File: config.mk
export PLATFORM = asap7
export DESIGN_NAME = seg7_scan_decoder_flat
export DESIGN_NICKNAME = d
export VERILOG_FILES = /design/src/rtl/seg7_scan_decoder_if.sv /design/src/rtl/seg7_scan_decoder.sv /design/src/flat_wrapper.sv
export SDC_FILE = /design/constraint.sdc
export NUM_CORES = 1
export LEC_CHECK = 0
export BUFFER_PORTS_ARGS = -buffer_cell BUFx3_ASAP7_75t_R
export CORE_MARGIN = 1
export CORE_UTILIZATION = 65
export CORNER = TC
export CTS_CLUSTER_DIAMETER = 5
export DETAILED_ROUTE_END_ITERATION = 8
export PLACE_DENSITY = 0.95
export SYNTH_ARGS = -nofsm -noshare
export SYNTH_HDL_FRONTEND = slang
export SYNTH_SLANG_ARGS = --single-unit
File: constraint.sdc
# times in ps, capacitances in fF
create_clock -name clk -period 1040 [get_ports clk]
set_input_delay 208 -clock clk [delete_from_list [all_inputs] [get_ports clk]]
set_output_delay 208 -clock clk [all_outputs]
set_load 2 [all_outputs]
File: src/rtl/seg7_scan_decoder_if.sv
// -----------------------------------------------------------------------------
// seg7_scan_decoder_if
// Bundles the sniffed 7-segment display bus together with the decoded results.
//   an[3:0]      anode strobes, active-low, an[0] = least significant digit
//   seg[6:0]     segment lines, active-low, seg[0] = a ... seg[6] = g
//   value[15:0]  last complete frame, digit k in value[4k+3:4k]
//   frame_valid  one-cycle pulse when value updates
//   digit_ok[3:0] per-digit "last capture was a legal hex glyph"
//   err          one-cycle pulse on an illegal anode pattern or glyph
//   stale        level, no digit sample seen for TIMEOUT cycles
// master: whoever drives the display bus and consumes the results.
// slave : the decoder itself.
// -----------------------------------------------------------------------------
interface seg7_scan_decoder_if;
    logic [3:0]  an;
    logic [6:0]  seg;
    logic [15:0] value;
    logic        frame_valid;
    logic [3:0]  digit_ok;
    logic        err;
    logic        stale;

    modport master (
        output an, seg,
        input  value, frame_valid, digit_ok, err, stale
    );

    modport slave (
        input  an, seg,
        output value, frame_valid, digit_ok, err, stale
    );
endinterface

File: src/rtl/seg7_scan_decoder.sv
// -----------------------------------------------------------------------------
// seg7_scan_decoder
// Watches a multiplexed 4-digit 7-segment display bus and rebuilds the four hex
// digits being shown. A digit is sampled once {an,seg} has been stable for
// SETTLE cycles; when all four digits have been captured the 16-bit value is
// published with a one-cycle frame_valid pulse. Illegal anode patterns and
// undecodable glyphs pulse err; a scan that stops producing samples for
// TIMEOUT cycles raises stale and discards the partial frame.
// Ports:
//   clk    system clock
//   rst_n  asynchronous active-low reset
//   bus    seg7_scan_decoder_if.slave (an/seg in, decoded results out)
// Parameters:
//   SETTLE  stable cycles required before a sample (1..15)
//   TIMEOUT cycles without a sample before stale asserts
// -----------------------------------------------------------------------------
module seg7_scan_decoder #(
    parameter int SETTLE  = 2,
    parameter int TIMEOUT = 1024
) (
    input  logic               clk,
    input  logic               rst_n,
    seg7_scan_decoder_if.slave bus
);

    localparam int CW = $clog2(SETTLE + 2);
    localparam int TW = $clog2(TIMEOUT + 1);
    localparam logic [CW-1:0] CNT_STB = CW'(SETTLE);
    localparam logic [CW-1:0] CNT_MAX = CW'(SETTLE + 1);
    localparam logic [TW-1:0] TMR_MAX = TW'(TIMEOUT);

    logic [10:0]      r_in;
    logic [CW-1:0]    cnt;
    logic [TW-1:0]    tmr;
    logic [3:0]       mask;
    logic [3:0][3:0]  shadow;
    logic [15:0]      value_q;
    logic             frame_valid_q;
    logic [3:0]       digit_ok_q;
    logic             err_q;
    logic             stale_q;

    logic             strobe;
    logic             dig_hit;
    logic             an_bad;
    logic [1:0]       dig_idx;
    logic [3:0]       dig_sel;
    logic             glyph_ok;
    logic [3:0]       glyph_nib;
    logic [3:0]       mask_nxt;
    logic [3:0][3:0]  shadow_nxt;

    // cnt saturates one above SETTLE, so cnt==SETTLE holds for exactly one
    // cycle per stable interval.
    assign strobe = (cnt == CNT_STB);

    always_comb begin
        dig_hit = 1'b1;
        an_bad  = 1'b0;
        dig_idx = 2'd0;
        case (r_in[10:7])
            4'b1110: dig_idx = 2'd0;
            4'b1101: dig_idx = 2'd1;
            4'b1011: dig_idx = 2'd2;
            4'b0111: dig_idx = 2'd3;
            4'b1111: dig_hit = 1'b0;
            default: begin
                dig_hit = 1'b0;
                an_bad  = 1'b1;
            end
        endcase
    end

    always_comb begin
        glyph_ok  = 1'b1;
        glyph_nib = 4'h0;
        case (r_in[6:0])
            7'h40: glyph_nib = 4'h0;
            7'h79: glyph_nib = 4'h1;
            7'h24: glyph_nib = 4'h2;
            7'h30: glyph_nib = 4'h3;
            7'h19: glyph_nib = 4'h4;
            7'h12: glyph_nib = 4'h5;
            7'h02: glyph_nib = 4'h6;
            7'h78: glyph_nib = 4'h7;
            7'h00: glyph_nib = 4'h8;
            7'h10: glyph_nib = 4'h9;
            7'h08: glyph_nib = 4'hA;
            7'h03: glyph_nib = 4'hB;
            7'h46: glyph_nib = 4'hC;
            7'h21: glyph_nib = 4'hD;
            7'h06: glyph_nib = 4'hE;
            7'h0E: glyph_nib = 4'hF;
            default: glyph_ok = 1'b0;
        endcase
    end

    // Shadow with the incoming nibble merged; an illegal glyph leaves the
    // previous nibble in place so a completed frame still carries it.
    always_comb begin
        dig_sel    = 4'b0001 << dig_idx;
        mask_nxt   = mask | dig_sel;
        shadow_nxt = shadow;
        if (glyph_ok)
            shadow_nxt[dig_idx] = glyph_nib;
    end

    always_ff @(posedge clk or negedge rst_n) begin
        if (!rst_n) begin
            r_in          <= 11'h7FF;
            cnt           <= '0;
            tmr           <= '0;
            mask          <= 4'b0000;
            shadow        <= '0;
            value_q       <= 16'h0000;
            frame_valid_q <= 1'b0;
            digit_ok_q    <= 4'b0000;
            err_q         <= 1'b0;
            stale_q       <= 1'b0;
        end else begin
            r_in          <= {bus.an, bus.seg};
            frame_valid_q <= 1'b0;
            err_q         <= 1'b0;

            if ({bus.an, bus.seg} != r_in)
                cnt <= '0;
            else if (cnt != CNT_MAX)
                cnt <= cnt + 1'b1;

            if (strobe) begin
                // Any sample, even blank or illegal, proves the scan is alive.
                tmr <= '0;
                if (an_bad) begin
                    err_q <= 1'b1;
                end else if (dig_hit) begin
                    shadow              <= shadow_nxt;
                    digit_ok_q[dig_idx] <= glyph_ok;
                    if (!glyph_ok)
                        err_q <= 1'b1;
                    if (mask_nxt == 4'b1111) begin
                        value_q       <= shadow_nxt;
                        frame_valid_q <= 1'b1;
                        mask          <= 4'b0000;
                        stale_q       <= 1'b0;
                    end else begin
                        mask <= mask_nxt;
                    end
                end
            end else if (tmr != TMR_MAX) begin
                tmr <= tmr + 1'b1;
                if (tmr == TMR_MAX - 1'b1) begin
                    stale_q <= 1'b1;
                    mask    <= 4'b0000;
                end
            end
        end
    end

    assign bus.value       = value_q;
    assign bus.frame_valid = frame_valid_q;
    assign bus.digit_ok    = digit_ok_q;
    assign bus.err         = err_q;
    assign bus.stale       = stale_q;

endmodule

File: src/flat_wrapper.sv
// flat-port wrapper written by rule: the top's interface ports become plain ports
module seg7_scan_decoder_flat 
#(
    parameter int SETTLE  = 2,
    parameter int TIMEOUT = 1024
)
  (clk, rst_n, bus_an, bus_seg, bus_value, bus_frame_valid, bus_digit_ok, bus_err, bus_stale);
  seg7_scan_decoder_if bus_i ();
  input  logic clk;
  input  logic rst_n;
  input wire logic [$bits(bus_i.an)-1:0] bus_an;
  input wire logic [$bits(bus_i.seg)-1:0] bus_seg;
  output wire logic [$bits(bus_i.value)-1:0] bus_value;
  output wire logic [$bits(bus_i.frame_valid)-1:0] bus_frame_valid;
  output wire logic [$bits(bus_i.digit_ok)-1:0] bus_digit_ok;
  output wire logic [$bits(bus_i.err)-1:0] bus_err;
  output wire logic [$bits(bus_i.stale)-1:0] bus_stale;
  assign bus_i.an = bus_an;
  assign bus_i.seg = bus_seg;
  assign bus_value = bus_i.value;
  assign bus_frame_valid = bus_i.frame_valid;
  assign bus_digit_ok = bus_i.digit_ok;
  assign bus_err = bus_i.err;
  assign bus_stale = bus_i.stale;
  seg7_scan_decoder #(.SETTLE(SETTLE), .TIMEOUT(TIMEOUT)) u_core (.clk(clk), .rst_n(rst_n), .bus(bus_i));
endmodule
==> results.cfg <==
[timing]
setup_tns_ps = 0
fin_skew_ps = 6.430
finalSetupViolCount = 0
finalCritPeriodShare_pct = 42.37
tightest_slew_ps = 124.2
slew_headroom_pct = 61.18
timing.final.ws_setup_ps = 599.4
drv_slew = 0
rsz0062_at_grt = no
period_needed_ps = 440.6
hold_viol_final = 0
fmax_mhz = 2270

[yosys]
synth_top_cell_area_share_pct = 47.16
yosysTopAreaCell = DFFASRHQNx1
yosysWarnings = 1
synthTopCellsByCount = 67 x DFFASRHQNx1, 46 x INVx1, 22 x OA211x2, 20 x AND2x2, 20 x AND3x1
yosysMostFrequentCell = DFFASRHQNx1
synth-async-reset-ratio_pct = 100.0
synth.area.top_cells = DFFASRHQNx1 47%, OA211x2 4.8%, INVx1 3.7%
ys_seq_elements = 67
synthCells = 357
synth_cell_types = 41
synth.avg_cell_area_um2 = 0.1509
synth_flop_cell = DFFASRHQNx1
yosysSeqAreaShare_pct = 47.16
syn-cell-area_um2 = 53.86

[global_route]
first_global_vias = 3361
grt_pass1_wl_um = 1590
grtUsageTotal_pct = 10.01
grt_max_degree = 41
grt_overflow = 0

[routing]
dr.pass1.iters = 4
via_count = 3672
ant_nets = 0
wl_per_cell_um = 1.835
drc = 0
drt_iter0_drc = 131
wirelength_um = 954
vias_per_cell = 7.062

[floorplanning]
fp.coreArea_um2 = 80.83
die_x_um = 11.10
row_count = 33
start_util_pct = 66.63
dieArea_um2 = 123.3
pin_count = 36
die_y_um = 11.10

[cts]
cts_tree = done
cts_resized = 0
insertion_delay_ps = 64
postCtsHoldBufs = 0
h-tree-depth = 3
clockBufferDepth = 2
ctsRootBufferMaster = BUFx2
cts_buffers = 9
post-cts-setup-buffer-count = 0
clkSinkCount = 67
clk_pin_slew_ps = 35

[pwr]
vdd_ir_drop_max_mv = 0.7753
p_per_area_mw_per_mm2 = 1875
leakagePower_nw = 47.05

[layout]
area_delta_synth_final_pct = 13.51
fin_area_um2 = 61.13
fillers = 394
regArea_um2 = 25.40
antenna_cells = 0
drive_above_1_share_pct = 32.16
finalNetCount = 463
multi_input_area_um2 = 24.36

[setup_path]
cp.required_ps = 1082
critPathMaxFanout = 19
endpoint_kind = register
startpoint_type = register
r2r_cells = 8
r2r_slack_ps = 599
r2r_end = u_core.bus.value[9]
arrival_ps = 483
crit_type = reg -> reg
r2r-start = u_core.r_in[9]
critPathLaunch = u_core.r_in[9]
endpoint = u_core.bus.value[9]

[placed_design]
place_area_um2 = 59.97
dpl.hpwl_um = 720.5
gp_congestion = 0.5980
place_ws_ps = 611.6
numPortBuffers = 35

[hold_path]
hold_class = reg -> reg
hold_depth = 1
holdCritStartpoint = u_core.bus.value[2]

[run]
drv_cap = 0

[run_status]
status = complete, no violations
-- how the worst min path moves through the flow --
| stage | to |
|---|---|
| 2_1_floorplan | u_core.bus.stale |
| 3_3_place_gp | u_core.bus.stale |
| 3_5_place_dp | u_core.bus.stale |
| 4_1_cts | u_core.bus.value[15] |
| 5_1_grt | u_core.bus.stale |
| 6_report | u_core.bus.value[2] |
-- where the power goes --
part	internal, mW	switching [mW]
Sequential	0.0513	0.00546
Clock	0.0115	0.0289
Combinational	0.00840	0.00901
-- critical path, stage by stage (launching register included) --
cell and delay (ps):
DFFASRHQNx1 99, INVx1 26, OR4x1 48, AND3x2 46, AOI21x1 26, NAND2x2 62
INVx3 38, OA211x2 50, AOI221x1 16
-- per-stage QoR --
stage / util [%] / total power, mW / hold slack [ps] / std cells
after floorplan: - / 0.07207 / 54.93 / 423
after global placement: 74.19 / 0.07520 / 56.64 / 505
after detailed placement: 74.19 / 0.07571 / 57.66 / 505
after CTS: 75.63 / 0.1146 / 56.11 / 520
after global routing: 75.63 / 0.1190 / 57.55 / 520
final: 75.63 / 0.1146 / 56.23 / 520
-- metal layers --
layer / wire (um) / GRT usage, %
M2: 313 / 21.68
M3: 514 / 21.16
M4: 95 / 3.055
M5: 28 / 3.003
M6: 2 / 0
M7: 0 / 0
-- state kept, by name (all words and copies together) (netlist names) --
| signal | count |
|---|---|
| u_core.bus.err | 1 |
| u_core.shadow | 16 |
| u_core.bus.frame_valid | 1 |
| u_core.tmr | 11 |
| u_core.cnt | 2 |
| u_core.bus.digit_ok | 4 |
| u_core.bus.value | 16 |
| u_core.bus.stale | 1 |
| u_core.mask | 4 |
| u_core.r_in | 11 |
-- logic make-up (layout without fill, tap and decap cells) --
logic type               after synthesis  in the layout  synth area share (%)
flip-flops                            67             67                 47.16
other                                  1             67               0.08121
buffers and inverters                 69            100                 7.526
AND/OR/NAND/NOR                      111            111                 19.36
adder cells (fa/ha/maj)                1              1                0.2436
AO/OA/AOI/OAI                         93             93                 21.17
XOR/XNOR                              15             15                 4.467
-- cell usage in the layout (no fill, tap or decap), drive strengths merged --
master / netlist / routed
OAI21: 4 / 4
AND3: 22 / 22
AO221: 1 / 1
XOR2: 3 / 3
NAND2: 18 / 18
OR2: 6 / 6
NOR3: 1 / 1
AND4: 5 / 5
NOR2: 10 / 10
AO222: 1 / 1
OR3: 13 / 13
OA21: 19 / 19
MAJ: 1 / 1
AOI22: 4 / 4
AO21: 15 / 15
AND5: 3 / 3
BUF: 20 / 45
AND2: 22 / 22
DFFASRHQN: 67 / 67
OR4: 10 / 10
TIEHI: 1 / 67
INV: 49 / 55
XNOR2: 12 / 12
AOI211: 3 / 3
AOI221: 9 / 9
OA211: 22 / 22
OR5: 1 / 1
AO22: 1 / 1
AOI21: 11 / 11
OAI22: 3 / 3
-- area by class of cell --
class | count | share of cell area (%)
tie cells | 67 | 4.794
inverters | 49 | 3.601
multi-input cells | 220 | 39.85
clock inverters | 6 | 0.8347
flip-flops and latches | 67 | 41.55
repair buffers | 36 | 5.151
clock buffers | 9 | 1.073
well taps | 66 | 3.148
Power figures use the tool's default switching activity.
